File: src/rtl/mem_arbiter_nch.sv
// mem_arbiter_nch: N-channel arbiter and byte-serial engine for the 8-bit
// unified RAM/IO bus. One channel is granted per IDLE cycle. Its 1/2/4-byte
// access is then run one byte per cycle on mem_a/mem_din/mem_dout/mem_wr.
// The access finishes with a one-cycle done_o pulse on the granted channel.
module mem_arbiter_nch #(
  parameter int N_CH          = 2,
  parameter int PRIORITY_MODE = 0,
  parameter int ADDR_W        = 32
) (
  input  logic                 clk_in,
  input  logic                 rst_in,
  input  logic                 rdy_in,
  input  logic [N_CH-1:0]      req_i,
  input  logic [N_CH-1:0]      we_i,
  input  logic [N_CH*32-1:0]   addr_i,
  input  logic [N_CH*32-1:0]   wdata_i,
  input  logic [N_CH*2-1:0]    len_i,
  input  logic [N_CH-1:0]      flush_i,
  output logic [N_CH-1:0]      done_o,
  output logic [31:0]          rdata_o,
  output logic                 busy_o,
  input  logic [7:0]           mem_din,
  output logic [7:0]           mem_dout,
  output logic [ADDR_W-1:0]    mem_a,
  output logic                 mem_wr,
  input  logic                 io_buffer_full
);

  localparam int              CH_W   = (N_CH > 1) ? $clog2(N_CH) : 1;
  localparam logic [CH_W:0]   N_CH_V = (CH_W + 1)'(N_CH);

  typedef enum logic [2:0] {
    S_IDLE,
    S_READ,
    S_WRITE,
    S_WAIT_IO,
    S_DONE
  } state_t;

  state_t          r_state, w_next_state;
  logic [CH_W-1:0] r_ch, r_rr;
  logic            r_we;
  logic            r_cap;      // mem_din this cycle holds byte r_cnt-1
  logic [31:0]     r_addr, r_wdata, r_rdata;
  logic [2:0]      r_nbytes, r_cnt;

  logic [31:0]     w_addr_arr  [N_CH];
  logic [31:0]     w_wdata_arr [N_CH];
  logic [1:0]      w_len_arr   [N_CH];
  logic [N_CH-1:0] w_cand, w_pick;
  logic            w_grant_valid;
  logic [CH_W-1:0] w_off, w_grant_ch, w_next_rr;
  logic [CH_W:0]   w_sum, w_inc;
  logic [2:0]      w_nbytes;
  logic            w_flush_cur, w_io_stall, w_last_wr;
  logic [31:0]     w_byte_addr;

  // Unpack the flattened per-channel request fields.
  always_comb begin
    for (int i = 0; i < N_CH; i++) begin
      w_addr_arr[i]  = addr_i[32*i +: 32];
      w_wdata_arr[i] = wdata_i[32*i +: 32];
      w_len_arr[i]   = len_i[2*i +: 2];
    end
  end

  // Winner selection: lowest index, or first requester at/after the rr pointer.
  // NOTE: every variable gets a default before any conditional assignment, so
  // no path through the block leaves a value unassigned and no latch is inferred.
  always_comb begin
    w_cand        = req_i & ~flush_i;
    w_pick        = (PRIORITY_MODE == 1) ? N_CH'({w_cand, w_cand} >> r_rr) : w_cand;
    w_grant_valid = |w_pick;
    w_off         = '0;
    for (int i = N_CH - 1; i >= 0; i--) begin
      if (w_pick[i]) w_off = CH_W'(i);
    end
    w_sum = {1'b0, w_off};
    if (PRIORITY_MODE == 1) w_sum = w_sum + {1'b0, r_rr};
    if (w_sum >= N_CH_V) w_sum = w_sum - N_CH_V;
    w_grant_ch = w_sum[CH_W-1:0];
    w_inc      = {1'b0, w_grant_ch} + (CH_W + 1)'(1);
    if (w_inc >= N_CH_V) w_inc = '0;
    w_next_rr = w_inc[CH_W-1:0];
    unique case (w_len_arr[w_grant_ch])
      2'd0:    w_nbytes = 3'd1;
      2'd1:    w_nbytes = 3'd2;
      default: w_nbytes = 3'd4;  // 2 is illegal and runs as a 4-byte access
    endcase
  end

  // Status of the in-flight access used by both the FSM and the bus drivers.
  always_comb begin
    w_flush_cur = flush_i[r_ch] & ~r_we;  // stores always complete
    w_io_stall  = (r_addr[17:16] == 2'b11) & io_buffer_full;
    w_last_wr   = (r_cnt == r_nbytes - 3'd1);
    w_byte_addr = r_addr + {29'd0, r_cnt};  // wraps modulo 2^32
  end

  // Next-state logic; a low rdy_in freezes the FSM.
  always_comb begin
    w_next_state = r_state;
    if (rdy_in) begin
      unique case (r_state)
        S_IDLE:    if (w_grant_valid) w_next_state = we_i[w_grant_ch] ? S_WRITE : S_READ;
        S_READ:    if (w_flush_cur) w_next_state = S_IDLE;
                   else if (r_cnt == r_nbytes) w_next_state = S_DONE;
        S_WRITE:   if (w_io_stall) w_next_state = S_WAIT_IO;
                   else if (w_last_wr) w_next_state = S_DONE;
        S_WAIT_IO: if (!io_buffer_full) w_next_state = S_WRITE;
        S_DONE:    w_next_state = S_IDLE;
        default:   w_next_state = S_IDLE;
      endcase
    end
  end

  // State register.
  // NOTE: sequential state uses non-blocking assignments so every register
  // samples pre-edge values and the result does not depend on process order.
  always_ff @(posedge clk_in or negedge rst_in) begin
    if (!rst_in) r_state <= S_IDLE;
    else         r_state <= w_next_state;
  end

  // Access datapath: latch the grant, step the byte counter, capture read bytes.
  always_ff @(posedge clk_in or negedge rst_in) begin
    if (!rst_in) begin
      r_ch     <= '0;
      r_rr     <= '0;
      r_we     <= 1'b0;
      r_cap    <= 1'b0;
      r_addr   <= '0;
      r_wdata  <= '0;
      r_rdata  <= '0;
      r_nbytes <= '0;
      r_cnt    <= '0;
    end else if (rdy_in) begin
      case (r_state)
        S_IDLE: if (w_grant_valid) begin
          r_ch     <= w_grant_ch;
          r_we     <= we_i[w_grant_ch];
          r_addr   <= w_addr_arr[w_grant_ch];
          r_wdata  <= w_wdata_arr[w_grant_ch];
          r_nbytes <= w_nbytes;
          r_cnt    <= '0;
          r_cap    <= 1'b0;
          r_rdata  <= '0;
          if (PRIORITY_MODE == 1) r_rr <= w_next_rr;
        end
        S_READ: begin
          if (!w_flush_cur) begin
            for (int b = 0; b < 4; b++) begin
              if (r_cap && r_cnt == 3'(b + 1)) r_rdata[8*b +: 8] <= mem_din;
            end
          end
          if (!w_flush_cur && r_cnt != r_nbytes) begin
            r_cnt <= r_cnt + 3'd1;
            r_cap <= 1'b1;
          end else begin
            r_cap <= 1'b0;
          end
        end
        S_WRITE: if (!w_io_stall && !w_last_wr) r_cnt <= r_cnt + 3'd1;
        default: ;
      endcase
    end else if (r_state == S_READ && r_cap) begin
      // The byte due this cycle is lost; step back so its address is re-driven.
      r_cnt <= r_cnt - 3'd1;
      r_cap <= 1'b0;
    end
  end

  // Bus and completion outputs, decoded from the registered access state.
  always_comb begin
    mem_a    = '0;
    mem_dout = '0;
    mem_wr   = 1'b0;
    done_o   = '0;
    unique case (r_state)
      S_READ:  if (rdy_in && r_cnt != r_nbytes) mem_a = ADDR_W'(w_byte_addr);
      S_WRITE, S_WAIT_IO: begin
        mem_a    = ADDR_W'(w_byte_addr);
        mem_dout = 8'(r_wdata >> {r_cnt, 3'b000});
        mem_wr   = rdy_in && (r_state == S_WRITE) && !w_io_stall;
      end
      S_DONE:  if (rdy_in && !w_flush_cur) done_o = N_CH'(1) << r_ch;
      default: ;
    endcase
  end

  assign busy_o  = (r_state != S_IDLE);
  assign rdata_o = r_rdata;

endmodule
File: config.mk
export PLATFORM = asap7
export DESIGN_NAME = mem_arbiter_nch
export DESIGN_NICKNAME = d
export VERILOG_FILES = /design/src/rtl/mem_arbiter_nch.sv
export SDC_FILE = /design/constraint.sdc
export NUM_CORES = 1
export LEC_CHECK = 0
export BUFFER_PORTS_ARGS = -buffer_cell BUFx2_ASAP7_75t_R
export CORE_AREA = 1 1 19.9 20.1
export CORNER = WC
export CTS_CLUSTER_DIAMETER = 30
export DETAILED_ROUTE_END_ITERATION = 7
export DIE_AREA = 0 0 20.9 21.1
export GPL_TIMING_DRIVEN = 0
export SLEW_MARGIN = 25
export SYNTH_ARGS = -nofsm -noshare
export SYNTH_HDL_FRONTEND = slang
export SYNTH_SLANG_ARGS = --single-unit
File: constraint.sdc
# times in ps, capacitances in fF
create_clock -name clk_in -period 1190 [get_ports clk_in]
set_clock_uncertainty 10 [all_clocks]
set_input_delay 0 -clock clk_in [delete_from_list [all_inputs] [get_ports clk_in]]
set_output_delay 0 -clock clk_in [all_outputs]
set_load 3 [all_outputs]
File: asap7_excerpts/config.mk
# Some lines of asap7/config.mk
# The design's config.mk overrides what is set with ?=.
export DONT_USE_CELLS          = *x1p*_ASAP7* *xp*_ASAP7*
export DONT_USE_CELLS          += SDF* ICG*
export IO_PLACER_H             ?= M4
export IO_PLACER_V             ?= M5
export PLACE_DENSITY ?= 0.60
export MIN_ROUTING_LAYER       ?= M2
export MIN_CLK_ROUTING_LAYER   ?= M4
export MAX_ROUTING_LAYER       ?= M7
File: asap7_excerpts/tech.lef
# Some lines of asap7/lef/asap7_tech_1x_201209.lef
LAYER M1
  TYPE ROUTING ;
  DIRECTION VERTICAL ;
  PITCH 0.036 ;
  WIDTH 0.018 ;
END M1
LAYER M2
  TYPE ROUTING ;
  DIRECTION HORIZONTAL ;
  WIDTH 0.018 ;
  PITCH 0.045 0.036 ;
END M2
LAYER M3
  TYPE ROUTING ;
  DIRECTION VERTICAL ;
  PITCH 0.036 ;
  WIDTH 0.018 ;
END M3
LAYER M4
  TYPE ROUTING ;
  DIRECTION HORIZONTAL ;
  PITCH 0.048 ;
  WIDTH 0.024 ;
END M4
LAYER M5
  TYPE ROUTING ;
  DIRECTION VERTICAL ;
  PITCH 0.048 ;
  WIDTH 0.024 ;
END M5
LAYER M6
  TYPE ROUTING ;
  DIRECTION HORIZONTAL ;
  PITCH 0.064 ;
  WIDTH 0.032 ;
END M6
LAYER M7
  TYPE ROUTING ;
  DIRECTION VERTICAL ;
  PITCH 0.064 ;
  WIDTH 0.032 ;
  TYPE ROUTING ;
  DIRECTION VERTICAL ;
END M7
# Some lines of asap7/lef/asap7sc7p5t_28_R_1x_220121a.lef
SITE asap7sc7p5t
  CLASS CORE ;
  SIZE 0.054 BY 0.270 ;
END asap7sc7p5t
File: asap7_excerpts/setRC.tcl
# Some lines of asap7/setRC.tcl
# kohm/um and fF/um, for estimates until the routed wires are extracted.
set_layer_rc -layer M2 -resistance 4.62311E-02 -capacitance 1.84542E-01
set_layer_rc -layer M3 -resistance 3.63251E-02 -capacitance 1.53955E-01
set_layer_rc -layer M4 -resistance 2.03083E-02 -capacitance 1.89434E-01
set_layer_rc -layer M5 -resistance 1.93005E-02 -capacitance 1.71593E-01
set_layer_rc -layer M6 -resistance 1.18619E-02 -capacitance 1.76146E-01
set_layer_rc -layer M7 -resistance 1.25311E-02 -capacitance 1.47030E-01
set_wire_rc -signal -resistance 3.23151E-02 -capacitance 1.73323E-01
set_wire_rc -clock -resistance 5.13971E-02 -capacitance 1.44549E-01
File: asap7_excerpts/cells.lib
/* An excerpt, not the whole library; the values are those that the flow read. Cells: for some kinds
   of gate, the type with the most instances after synthesis of the first run. Some cells of the
   worst setup path after layout of the first run are included. Some of that path's arcs have their
   delay table, with only the index points near the path's slews and loads. Where several tables fit
   an arc's edges, the slowest sets its delay; tables that set no delay on this path are left out.
   The other tables are samples, cut to their first index points. Units and nominal conditions, the
   same in each file, are given once. Other cells, attributes and tables are omitted. */
/* asap7/lib/NLDM/asap7sc7p5t_INVBUF_RVT_SS_nldm_220122.lib.gz */
library (asap7sc7p5t_INVBUF_RVT_SS_nldm_211120) {
  delay_model : table_lookup;
  capacitive_load_unit (1,ff);
  leakage_power_unit : "1pW";
  time_unit : "1ps";
  voltage_unit : "1V";
  input_threshold_pct_fall : 50;
  input_threshold_pct_rise : 50;
  nom_temperature : 100;
  nom_voltage : 0.63;
  output_threshold_pct_fall : 50;
  output_threshold_pct_rise : 50;
  slew_lower_threshold_pct_fall : 10;
  slew_lower_threshold_pct_rise : 10;
  slew_upper_threshold_pct_fall : 90;
  slew_upper_threshold_pct_rise : 90;
  operating_conditions (PVT_0P63V_100C) {
    process : 1;
    temperature : 100;
    voltage : 0.63;
  }
  lu_table_template (delay_template_7x7_x1) {
    variable_1 : input_net_transition;
    variable_2 : total_output_net_capacitance;
  }
  cell (BUFx2_ASAP7_75t_R) {
    area : 0.0729;
    pin (Y) {
      direction : output;
      function : "A";
      timing () {
        related_pin : "A";
        timing_sense : positive_unate;
        timing_type : combinational;
        cell_rise (delay_template_7x7_x1) {
          index_1 ("5, 10, 20, 40");
          index_2 ("2.88, 5.76");
          values ( \
            "29.7048, 39.3654", \
            "31.6256, 41.1868", \
            "35.1704, 44.8399", \
            "41.9959, 51.6744" \
          );
        }
      }
    }
    pin (A) {
      direction : input;
      capacitance : 0.5065;
    }
  }
  cell (INVx1_ASAP7_75t_R) {
    area : 0.04374;
    leakage_power () {
      value : 707.158;
    }
    pin (Y) {
      direction : output;
      function : "!A";
      timing () {
        related_pin : "A";
        timing_sense : negative_unate;
        timing_type : combinational;
        cell_fall (delay_template_7x7_x1) {
          index_1 ("80, 160");
          index_2 ("0.72, 1.44");
          values ( \
            "24.2246, 32.2549", \
            "32.7812, 43.8698" \
          );
        }
      }
    }
    pin (A) {
      direction : input;
      capacitance : 0.578766;
    }
  }
}
/* asap7/lib/NLDM/asap7sc7p5t_OA_RVT_SS_nldm_211120.lib.gz */
library (asap7sc7p5t_OA_RVT_SS_nldm_211120) {
  cell (OA211x2_ASAP7_75t_R) {
    area : 0.11664;
    leakage_power () {
      value : 2244.72;
    }
    pin (Y) {
      direction : output;
      function : "(A1 * B * C) + (A2 * B * C)";
    }
    pin (A1) {
      direction : input;
      capacitance : 0.452518;
    }
    pin (A2) {
      direction : input;
      capacitance : 0.481403;
    }
    pin (B) {
      direction : input;
      capacitance : 0.364942;
    }
    pin (C) {
      direction : input;
      capacitance : 0.375156;
    }
  }
}
/* asap7/lib/NLDM/asap7sc7p5t_SEQ_RVT_SS_nldm_220123.lib */
library (asap7sc7p5t_SEQ_RVT_SS_nldm_220123) {
  power_lut_template (passive_power_template_7x1) {
    variable_1 : input_transition_time;
  }
  cell (DFFASRHQNx1_ASAP7_75t_R) {
    area : 0.37908;
    leakage_power () {
      value : 4004.39;
    }
    pin (QN) {
      direction : output;
      function : "IQN";
    }
    pin (CLK) {
      direction : input;
      capacitance : 0.433982;
      internal_power () {
        when : "(!D * !RESETN * !SETN * !QN)";
        rise_power (passive_power_template_7x1) {
          index_1 ("5, 10, 20");
          values ( \
            "0.212268, 0.210696, 0.208206" \
          );
        }
      }
    }
    pin (D) {
      direction : input;
      capacitance : 0.527811;
    }
    pin (RESETN) {
      direction : input;
      capacitance : 0.704025;
    }
    pin (SETN) {
      direction : input;
      capacitance : 1.02641;
    }
    ff (IQN,IQNN) {
      clear : "!SETN";
      clocked_on : "CLK";
      next_state : "!D";
      preset : "!RESETN";
    }
  }
}
/* asap7/lib/NLDM/asap7sc7p5t_SIMPLE_RVT_SS_nldm_211120.lib.gz */
library (asap7sc7p5t_SIMPLE_RVT_SS_nldm_211120) {
  lu_table_template (delay_template_7x7_x1) {
    variable_1 : input_net_transition;
    variable_2 : total_output_net_capacitance;
  }
  cell (MAJx2_ASAP7_75t_R) {
    area : 0.13122;
    pin (Y) {
      direction : output;
      function : "(A * B) + (A * C) + (B * C)";
      timing () {
        related_pin : "C";
        timing_sense : positive_unate;
        timing_type : combinational;
        when : "(!A * B)";
        cell_fall (delay_template_7x7_x1) {
          index_1 ("20, 40");
          index_2 ("2.88, 5.76");
          values ( \
            "51.0205, 59.9099", \
            "56.3438, 65.2047" \
          );
        }
      }
    }
    pin (A) {
      direction : input;
      capacitance : 0.55588;
    }
    pin (B) {
      direction : input;
      capacitance : 1.04623;
    }
    pin (C) {
      direction : input;
      capacitance : 0.882621;
    }
  }
  cell (NAND2x1_ASAP7_75t_R) {
    area : 0.08748;
    leakage_power () {
      value : 1019.9;
    }
    pin (Y) {
      direction : output;
      function : "(!A) + (!B)";
    }
    pin (A) {
      direction : input;
      capacitance : 0.924899;
    }
    pin (B) {
      direction : input;
      capacitance : 0.924444;
    }
  }
  cell (OR5x1_ASAP7_75t_R) {
    area : 0.11664;
    pin (Y) {
      direction : output;
      function : "(A) + (B) + (C) + (D) + (E)";
      timing () {
        related_pin : "E";
        timing_sense : positive_unate;
        timing_type : combinational;
        cell_fall (delay_template_7x7_x1) {
          index_1 ("20, 40, 80");
          index_2 ("0.72, 1.44");
          values ( \
            "73.7134, 80.7947", \
            "76.7967, 83.8743", \
            "81.9727, 89.0235" \
          );
        }
      }
    }
    pin (A) {
      direction : input;
      capacitance : 0.483058;
    }
    pin (B) {
      direction : input;
      capacitance : 0.434739;
    }
    pin (C) {
      direction : input;
      capacitance : 0.433194;
    }
    pin (D) {
      direction : input;
      capacitance : 0.434474;
    }
    pin (E) {
      direction : input;
      capacitance : 0.47167;
    }
  }
}
# The excerpt's cells in the synthesized netlist of the first run
# synth_cell_usage
cell_type	n	total_area_um2
INVx1	117	5.118
DFFASRHQNx1	108	40.941
NAND2x1	88	7.698
OA211x2	72	8.398
BUFx2	58	4.228
OR5x1	4	0.467
MAJx2	1	0.131
other types (31)	377	38.783
all cells	825	105.763

# Slew, load and delay along the final worst setup path of the first run
# Loads are pin plus wire capacitance. Wire resistance can move a delay away from a plain table lookup.
# layout_launch
path_kind	register to output
launch_clk_at_ps	102.0
# layout_path_arcs
cell_type	arc	edges	wire_delay_in_ps	input_slew_ps	load_cap_fF	arc_delay_ps
DFFASRHQNx1	CLK -> QN	rise -> fall	0.0	51.0	2.97	119.8
BUFx2	A -> Y	fall -> fall	0.3	61.6	7.69	63.3
BUFx2	A -> Y	fall -> fall	0.9	48.0	7.00	57.6
OR2x2	B -> Y	fall -> fall	0.7	43.9	1.43	45.9
FAx1	CI -> CON	fall -> rise	0.1	18.5	1.80	45.7
INVx1	A -> Y	rise -> fall	0.1	87.7	0.93	27.5
MAJx2	C -> Y	fall -> fall	0.0	29.2	2.96	53.5
OR4x1	D -> Y	fall -> fall	0.4	28.8	2.27	73.2
OR5x1	E -> Y	fall -> fall	0.1	40.0	1.05	80.0
XOR2x2	B -> Y	fall -> rise	0.1	30.2	0.56	53.0
AND2x2	B -> Y	rise -> rise	0.0	15.2	0.76	28.6
BUFx2	A -> Y	rise -> rise	0.1	14.7	3.37	34.8
# layout_capture
t_arrival_ps	788.2
t_required_ps	1180.0
setup_slack_ps	391.8

==> results.md, run 1 <==
- Worst-Margin Slew: 170 ps
- Antenna viol nets, final: 0
- Vias per cell: 6.28
- Number of DRC markers in iteration 0: 213
- Netlist Area Pre-Place: 106 µm²
- Critical Path Most Common Cell: BUFx2
- Layout Cells excl Fill: 1,724
- All-Layer GR Usage: 8.44%
- Routed wl M4: 389 µm
- Top_reg_cell synth: DFFASRHQNx1
- Die area: 441 µm²
- Ratio of cells with drive above 1 in the final layout: 58.2%
- Total Power: 523 µW
- Hpwl dp: 2.36 mm
- Clock transition at path regs: 51 ps
- Diode count: 0
- Gr ovfl total: 0
- Core Util, Final: 45.9%
- Setup violations, final: 0
- Worst vdd ir: 0.000777 V
- Yosys warning count: 1
- Core area: 356 µm²
- Global-route wire length before repair: 4.79 mm
- Worst Path Class, Setup: reg -> out
- Crit path DAT: 788 ps
- Slowest-stage cell, CP: DFFASRHQNx1
- Largest net degree at the start of global routing: 41
- Multi-input combinational cell area: 55.2 µm²
- WL M2: 1.18 mm
- Pwr per Cell Area: 3200 nW/µm²
- Fill count: 1,720
- Critical path data required time: 1180 ps
- WL M3: 1.61 mm
- Lkg Pwr: 1890 nW
- CTS Buf Count: 9
- Gpl congestion: 0.557
- Unique masters post-synth: 38
- Initial DRT Pass Iterations: 7
- Buf/Inv on CP: 4
- Status: completed
- DIE HEIGHT: 21.1 µm
- Async S/R FF share, synth: 100%
- Max-cap viol count: 0
- Area growth from synthesis to layout: 54.7%
- Sequential area share after synthesis: 38.7%
- Clock Tree Root: BUFx4
- Drt total wl: 3.31 mm
- Sum Neg Setup Slack: 0 ps
- Final number of hold-violating endpoints: 0
- Post-layout min period: 798 ps
- H-tree depth: 3
- Syn Area/Cell: 0.128 µm²
- Delay-heaviest family, CP: simple AND/OR/NAND/NOR gates
- CP Launch Type: flop
- Clock sinks: 108
- Fmax: 1250 MHz
- Worst skew pair latency: 103 ps
- DRC Markers: 0
- Pins Over Slew Limit: 0
- # resized after CTS: 0
- WL per Instance: 1.92 µm
- # nets final: 1,730
- Hold WS: 11.5 ps
- Placed cell count: 1,300
- Io pins: 226
- CTS max path bufs: 2
- Vias: 10,800
- Mapped Cells: 825
- Worst slew margin: 46.8%
- FF+latch count, synth: 108
- Slowest cell delay on critical path: 120 ps
- CTS tree: built
- CP endpoint kind: primary output
- Critical-path cell list: BUFx2 > BUFx2 > OR2x2 > FAx1 > INVx1 > MAJx2 > OR4x1 > OR5x1 > XOR2x2 > AND2x2 > BUFx2
- Tightest Hold Check Type: in -> reg
- Starting Density: 29.7%
- RSZ-0062 raised after global routing: no
- CP Max Fanout: 10
- Die Span X: 20.9 µm
- Crit share post-route: 67.1%
- Vias in the first global route: 9,528
- # rows: 70
- Register Area: 40.9 µm²
- Buffers on Ports: 225
==> flip-flops by register name (all words and copies together), names as in the netlist <==
name / count
rdata_o: 32
r_ch: 1
r_we: 1
r_cnt: 3
r_addr: 32
r_cap: 1
r_wdata: 32
r_nbytes: 3
r_state: 3
==> per-stage QoR <==
step                      setup slack (ps)  area (µm²)
final                                  392         164
after global routing                   358         164
after CTS                              387         153
after detailed placement               511         132
after global placement                 512         131
after floorplan                        590         110
==> worst min-delay path: stages <==
cell    delay (ps)
BUFx2           23
BUFx2           28
AND2x2          30
OR2x2           37
OA21x2          37
==> cell usage in the layout (no fill, tap or decap), types with 3 or more instances in the layout <==
master       instances
TIEHIx1            108
OAI21x1             11
AO21x1              47
OA21x2              35
INVx1              117
OR5x1                4
AND2x2              59
NAND2x1             88
OR4x2                6
AOI21x1             48
OR2x2                7
DFFASRHQNx1        108
AO221x1              4
OR3x1               38
BUFx16f              3
XNOR2x2              3
BUFx2              690
XOR2x2              19
BUFx4                9
OA211x2             72
AND3x1              61
NOR2x1               3
OR4x1               12
==> power breakdown <==
part,internal (mW),switching [mW],leakage [nW],total (mW)
clock,0.0205,0.0305,34.8,0.0510
sequential,0.135,0.0311,259,0.166
combinational,0.160,0.144,1590,0.306
total,0.315,0.206,1890,0.523
==> Yosys cell counts, types with 19 or more instances <==
cell type	instances	share of area [%]
OA211x2	72	7.9
AOI21x1	48	5.3
DFFASRHQNx1	108	39
AO21x1	47	3.9
OR3x1	38	3.1
INVx1	117	4.8
AND2x2	59	4.9
NAND2x1	88	7.3
BUFx2	58	4.0
XOR2x2	19	2.9
AND3x1	61	5.0
OA21x2	35	3.4
==> cell type report <==
type,count,area share (%)
Tap cell,140,2.49
Inverter,117,3.13
Clock buffer,12,0.918
Timing Repair Buffer,636,28.8
Buffer,60,2.73
Sequential cell,108,25.0
Multi-Input combinational cell,539,33.7
Tie cell,108,2.89
Clock inverter,4,0.276
==> worst paths after layout <==
kind | startpoint | to | slack, ps | depth (start not counted)
max | r_cnt[0]$_DFFE_PN0P_ | mem_a[10] | 392 | 11
min | we_i[1] | r_we$_DFFE_PN0P_ | 11 | 5
max reg2reg | r_cnt[1]$_DFFE_PN0P_ | rdata_o[16]$_DFFE_PN0P_ | 658 | 8
min reg2reg | rdata_o[8]$_DFFE_PN0P_ | rdata_o[8]$_DFFE_PN0P_ | 91 | 2
max in group asynchronous | rst_in | rdata_o[24]$_DFFE_PN0P_ | 928 | 9
min in group asynchronous | rst_in | r_wdata[3]$_DFFE_PN0P_ | 16 | 6
==> what timing repair did <==
| item | in CTS | in global routing |
|---|---|---|
| hold buffers | 266 | 142 |
| endpoints found under the setup margin | 0 | 0 |
| setup buffers | 0 | 0 |
| endpoints found under the hold margin | 173 | 73 |
==> per-layer routing <==
layer | vias up | global-route usage, % | share of wire (%)
M1 | 4183 | - | -
M2 | 5803 | 18.0 | 36
M3 | 702 | 16.7 | 49
M4 | 137 | 4.17 | 12
M5 | 4 | 2.46 | 3.9
M6 | 2 | 0 | 0
M7 | - | 0 | 0.060
==> cell families (layout without fill, tap and decap cells) <==
| kind of cell | after synthesis | after routing | synth area share (%) |
|---|---|---|---|
| other cells | 1 | 108 | 0.0414 |
| fa+ha+maj | 2 | 2 | 0.317 |
| xor+xnor | 22 | 22 | 3.34 |
| simple gates | 285 | 285 | 24.3 |
| compound gates | 230 | 230 | 24.2 |
| buf+inv | 177 | 829 | 9.06 |
| flops | 108 | 108 | 38.7 |
Note: power is estimated with default switching activity, not from simulation.
==> inputs of run 2 (changes only) <==
- ABC_AREA: default -> 1
- CORE_AREA: 1 1 19.9 20.1 -> 1 1 20.6 20.8
- DIE_AREA: 0 0 20.9 21.1 -> 0 0 21.6 21.8
- clock period: 1190 -> 660 ps (I/O delays scaled with it)
==> results.md, run 2 <==
- Count leader, synth: AO21x1
- Initial DRT Pass Iterations: 4
- Tightest Hold Check Type: in -> reg
- Worst-Margin Slew: 163 ps
- Status: completed
- Commonest non-fill, non-tap cell in the layout: BUFx2
- Core area: 385 µm²
- Buffers on Ports: 225
- H-tree depth: 3
- Pwr per Cell Area: 6040 nW/µm²
- Sequential area share after synthesis: 36.1%
- Lkg Pwr: 1790 nW
- # nets final: 1,724
- Crit path DAT: 617 ps
- CTS max path bufs: 2
- Worst reg2reg path depth: 9
- Die area: 471 µm²
- Antenna viol nets, final: 0
- CP Max Fanout: 9
- Fill count: 2,066
- DIE HEIGHT: 21.8 µm
- Area contributors post-synth: DFFASRHQNx1, AO21x1, OAI21x1
- Hpwl dp: 2.45 mm
- CTS tree: built
- Netlist Area Pre-Place: 114 µm²
- WL per Instance: 1.92 µm
- Area leader, netlist: DFFASRHQNx1
- Largest net degree at the start of global routing: 52
- Drt total wl: 3.30 mm
- Worst slew margin: 49.1%
- Vias: 10,500
- Clock transition at path regs: 56 ps
- Yosys warning count: 1
- Crit share post-route: 95.0%
- Global-route wire length before repair: 5.08 mm
- Number of DRC markers in iteration 0: 135
- DRC Markers: 0
- Fmax: 1590 MHz
- Unique masters post-synth: 35
- Most frequent cells in the layout: BUFx2, AO21x1, NOR2x1
- Max-cap viol count: 0
- Critical path data required time: 650 ps
- Ratio of cells with drive above 1 in the final layout: 47.1%
- Sum Neg Setup Slack: 0 ps
- Mapped Cells: 914
- Die Span X: 21.6 µm
- Clock Tree Root: BUFx4
- Worst skew pair latency: 101 ps
- Gr ovfl total: 0
- CP Launch Type: flop
- Vias in the first global route: 10,200
- Setup violations, final: 0
- All-Layer GR Usage: 8.48%
- Post-layout min period: 627 ps
- Area growth from synthesis to layout: 44.9%
- Final number of hold-violating endpoints: 0
- RSZ-0062 raised after global routing: no
- # rows: 73
- Syn Area/Cell: 0.124 µm²
- Worst Path Class, Setup: reg -> out
- Hold depth: 6
- Diode count: 0
- Starting Density: 29.5%
- Vias per cell: 6.08
- CP endpoint kind: primary output
- Gpl congestion: 0.546
- Io pins: 226
- FF+latch count, synth: 108
- CTS Buf Count: 9
- Top_reg_cell synth: DFFASRHQNx1
- Core Util, Final: 42.7%
- Pins Over Slew Limit: 0
- Worst vdd ir: 0.00149 V
- Async S/R FF share, synth: 100%
- Post-synth top area share: 36.1%
- Clock sinks: 108
- Commonest cells in the netlist: AO21x1, NOR2x1, INVx1
[run 2: changes by cell type in the layout (fill, tap and decap cells not counted), sizes merged, moves of 16 or more]
cell / before / now
AND2: 61 / 89
AND3: 61 / 20
AO21: 47 / 138
AOI21: 48 / 25
BUF: 708 / 610
NAND2: 88 / 61
NOR2: 3 / 118
OA21: 35 / 7
OA211: 72 / 9
OAI21: 11 / 94
OR3: 38 / 6
OR4: 18 / 2
XOR2: 19 / 3
[run 2: cell type report]
cell class | instances | area, µm² | share of cell area, %
Tie cell | 108 | 4.72 | 2.87
Tap cell | 146 | 4.26 | 2.59
Inverter | 115 | 5.09 | 3.09
Multi-Input combinational cell | 630 | 62.6 | 38.1
Clock buffer | 9 | 0.919 | 0.558
Clock inverter | 7 | 0.729 | 0.443
Timing Repair Buffer | 541 | 40.2 | 24.4
Buffer | 60 | 5.07 | 3.08
Sequential cell | 108 | 40.9 | 24.9
[run 2: cells by family (layout without fill, tap and decap cells)]
group | count (synthesis) | count (layout) | synth area share [%]
compound gates | 295 | 295 | 27.1
other cells | 1 | 108 | 0.0385
buf+inv | 175 | 732 | 8.95
simple gates | 329 | 329 | 26.9
fa+ha+maj | 1 | 1 | 0.180
xor+xnor | 5 | 5 | 0.706
flops | 108 | 108 | 36.1
[run 2: power breakdown]
| part | switching, mW | internal, mW | leakage, nW | total [mW] |
|---|---|---|---|---|
| clock network | 0.0575 | 0.0253 | 27.6 | 0.0828 |
| logic | 0.328 | 0.284 | 1530 | 0.614 |
| registers | 0.0624 | 0.234 | 234 | 0.297 |
| total | 0.448 | 0.544 | 1790 | 0.994 |
[run 2: worst max-delay path, stage by stage (launching register included)]
cell and delay, ps:
DFFASRHQNx1 99, BUFx4f 47, NOR2x1 26, INVx1 28
FAx1 64, AOI21x1 37, NOR2x2 40, AND3x2 60
NAND2x1 23, OAI21x1 23, AOI21x1 21, BUFx2 43
[run 2: path summary, 6_finish.rpt]
kind                       slack [ps]                    from                      end
setup / recovery                   33    r_cnt[0]$_DFFE_PN0P_                mem_a[18]
max in group asynchronous         485                  rst_in         r_we$_DFFE_PN0P_
hold / removal                      4              mem_din[0]   rdata_o[0]$_DFFE_PN0P_
setup reg to reg                   85  r_state[0]$_DFFE_PN0P_  r_wdata[25]$_DFFE_PN0P_
min in group asynchronous          15                  rst_in  rdata_o[22]$_DFFE_PN0P_
hold reg to reg                    83  rdata_o[3]$_DFFE_PN0P_   rdata_o[3]$_DFFE_PN0P_
[run 2: layer usage]
layer | vias up | global-route usage [%] | wire (µm)
M1 | 4163 | - | -
M2 | 5597 | 19.1 | 1240
M3 | 567 | 17.5 | 1620
M4 | 155 | 2.33 | 296
M5 | 0 | 2.36 | 138
M6 | 0 | 0 | 0
M7 | - | 0 | 0
[run 2: repair_timing]
action                                  4_1_cts  5_1_grt
endpoints found under the setup margin       20        4
hold buffers                                283       29
pin swaps                                     1        3
endpoints found under the hold margin       216       19
setup buffers                                 1        1
resized for setup                             0        3
[run 2: through the flow]
step,hold slack (ps),std cells,setup slack (ps),area (µm²),power (mW)
floorplan,-38.2,1021,173,118,0.723
global placement,40.0,1392,109,139,0.832
finish,4.43,1724,32.9,165,0.994
CTS,-56.0,1694,4.52,162,0.991
global route,0.497,1724,0.437,165,1.04
detailed placement,-5.27,1394,111,140,0.836
==> inputs of run 3 (changes only) <==
- BUFFER_PORTS_ARGS: -buffer_cell BUFx2_ASAP7_75t_R -> default
- DONT_BUFFER_PORTS: default -> 1
- PLACE_DENSITY: default -> 0.46
- clock period: 660 -> 511 ps (I/O delays scaled with it)
==> results.md, run 3 (synthesized netlist as in run 2, its figures left out) <==
- Vias in the first global route: 9,269
- Ratio of cells with drive above 1 in the final layout: 50.8%
- Gpl congestion: 0.543
- Crit share post-route: 105%
- Crit path DAT: 528 ps
- Pins Over Slew Limit: 0
- Vias per cell: 6.19
- Hpwl dp: 2.41 mm
- Fmax: 1860 MHz
- Global-route wire length before repair: 5.04 mm
- Pwr per Cell Area: 7780 nW/µm²
- Drt total wl: 3.60 mm
- Gr ovfl total: 0
- Failing checks: negative setup slack
- Layout Cells excl Fill: 1,752
- Core area: 385 µm²
- CTS tree: built
- GRT M3 Usage: 17.3%
- Worst slew margin: 64.1%
- Worst-Margin Slew: 115 ps
- Grt M2 use: 19.9%
- Buffers on Ports: 0
- CTS max path bufs: 2
- Hold WS: 12.0 ps
- Lkg Pwr: 1940 nW
- Placed cell count: 1,167
- DRC Markers: 0
- Diode count: 0
- # nets final: 1,752
- M4 Usage GRT: 2.46%
- DIE HEIGHT: 21.8 µm
- Area growth from synthesis to layout: 52.6%
- Clock transition at path regs: 57 ps
- Worst skew pair latency: 112 ps
- Vias: 10,800
- WL per Instance: 2.06 µm
- Post-layout min period: 538 ps
- Most frequent cells in the layout: BUFx2, AO21x1, DFFASRHQNx1, TIEHIx1, NOR2x1
- Worst vdd ir: 0.00216 V
- Worst slack, placed: -29.0 ps
- Die Span X: 21.6 µm
- Number of DRC markers in iteration 0: 98
- Final worst slack: -26.9 ps
- CTS Buf Count: 9
- Starting Density: 29.5%
- Flop2flop setup slack: 13 ps
- CP endpoint kind: primary output
- Status: complete, but fails checks
- Tightest Hold Check Type: in -> reg
- All-Layer GR Usage: 8.71%
- H-tree depth: 3
- Total Power: 1.35 mW
- Final number of hold-violating endpoints: 0
- Clock Tree Root: BUFx4
- CP Launch Type: flop
- Critical path data required time: 501 ps
- Largest net degree at the start of global routing: 109
- RSZ-0062 raised after global routing: yes
- Die area: 471 µm²
- Commonest non-fill, non-tap cell in the layout: BUFx2
- Io pins: 226
- # rows: 73
- Worst Path Class, Setup: reg -> out
- Antenna viol nets, final: 0
- CP Max Fanout: 6
- Gr busiest metal: M2
- Clock sinks: 108
- Setup violations, final: 39
- Max-cap viol count: 0
- Initial DRT Pass Iterations: 4
-- run 3: stage by stage --
step / area, µm² / TNS, ps / util, %
after floorplan: 118 / 0 / -
after global placement: 123 / -1856 / 31.8
after detailed placement: 123 / -1652 / 31.8
after CTS: 149 / -1055 / 38.7
after global routing: 173 / -1692 / 45.0
final: 173 / -580 / 45.0
-- run 3: metal layers --
layer	wire length [µm]	vias up
M1	-	4220
M2	1420	5920
M3	1770	537
M4	263	162
M5	154	2
M6	0	2
M7	0	-
-- run 3: final cells by class --
| cell class | count | area (µm²) |
|---|---|---|
| clock buffer | 10 | 1.09 |
| clock inverter | 6 | 1.15 |
| timing repair buffer | 566 | 43.4 |
| inverter | 115 | 5.31 |
| fill | 1976 | 212 |
| multi-input combinational | 634 | 66.3 |
| tap | 146 | 4.26 |
| sequential | 108 | 40.9 |
| buffer | 59 | 6.23 |
| tie | 108 | 4.72 |
-- run 3: critical path: stages (launching register included) --
cell and delay [ps]:
DFFASRHQNx1 103, BUFx6f 40, XOR2x2 49, NOR2x2 22, NAND2x2 16, AOI21x1 42
INVx4 39, OA211x2 71, BUFx6f 31
-- run 3: path summary, 6_finish.rpt --
| kind | startpoint | end | depth (start not counted) |
|---|---|---|---|
| setup / recovery | r_cnt[2]$_DFFE_PN0P_ | mem_a[5] | 8 |
| min in group asynchronous | rst_in | r_cnt[1]$_DFFE_PN0P_ | 7 |
| setup reg to reg | r_cnt[1]$_DFFE_PN0P_ | rdata_o[10]$_DFFE_PN0P_ | 11 |
| hold reg to reg | r_nbytes[2]$_DFFE_PN0P_ | r_nbytes[2]$_DFFE_PN0P_ | 1 |
| max in group asynchronous | rst_in | r_wdata[24]$_DFFE_PN0P_ | 8 |
| hold / removal | io_buffer_full | r_state[0]$_DFFE_PN0P_ | 7 |
-- run 3: report_power, final --
part | switching (mW) | internal, mW | total, mW | leakage (nW)
Combinational | 0.459 | 0.394 | 0.855 | 1670
Sequential | 0.0729 | 0.303 | 0.376 | 234
Clock | 0.0791 | 0.0386 | 0.118 | 32.2
-- run 3: repair_timing --
| action | 4_1_cts | 5_1_grt |
|---|---|---|
| setup buffers | 32 | 26 |
| pin swaps | 21 | 38 |
| setup endpoints to repair | 135 | 79 |
| cloned | 3 | 2 |
| hold buffers | 246 | 259 |
| endpoints found under the hold margin | 216 | 85 |
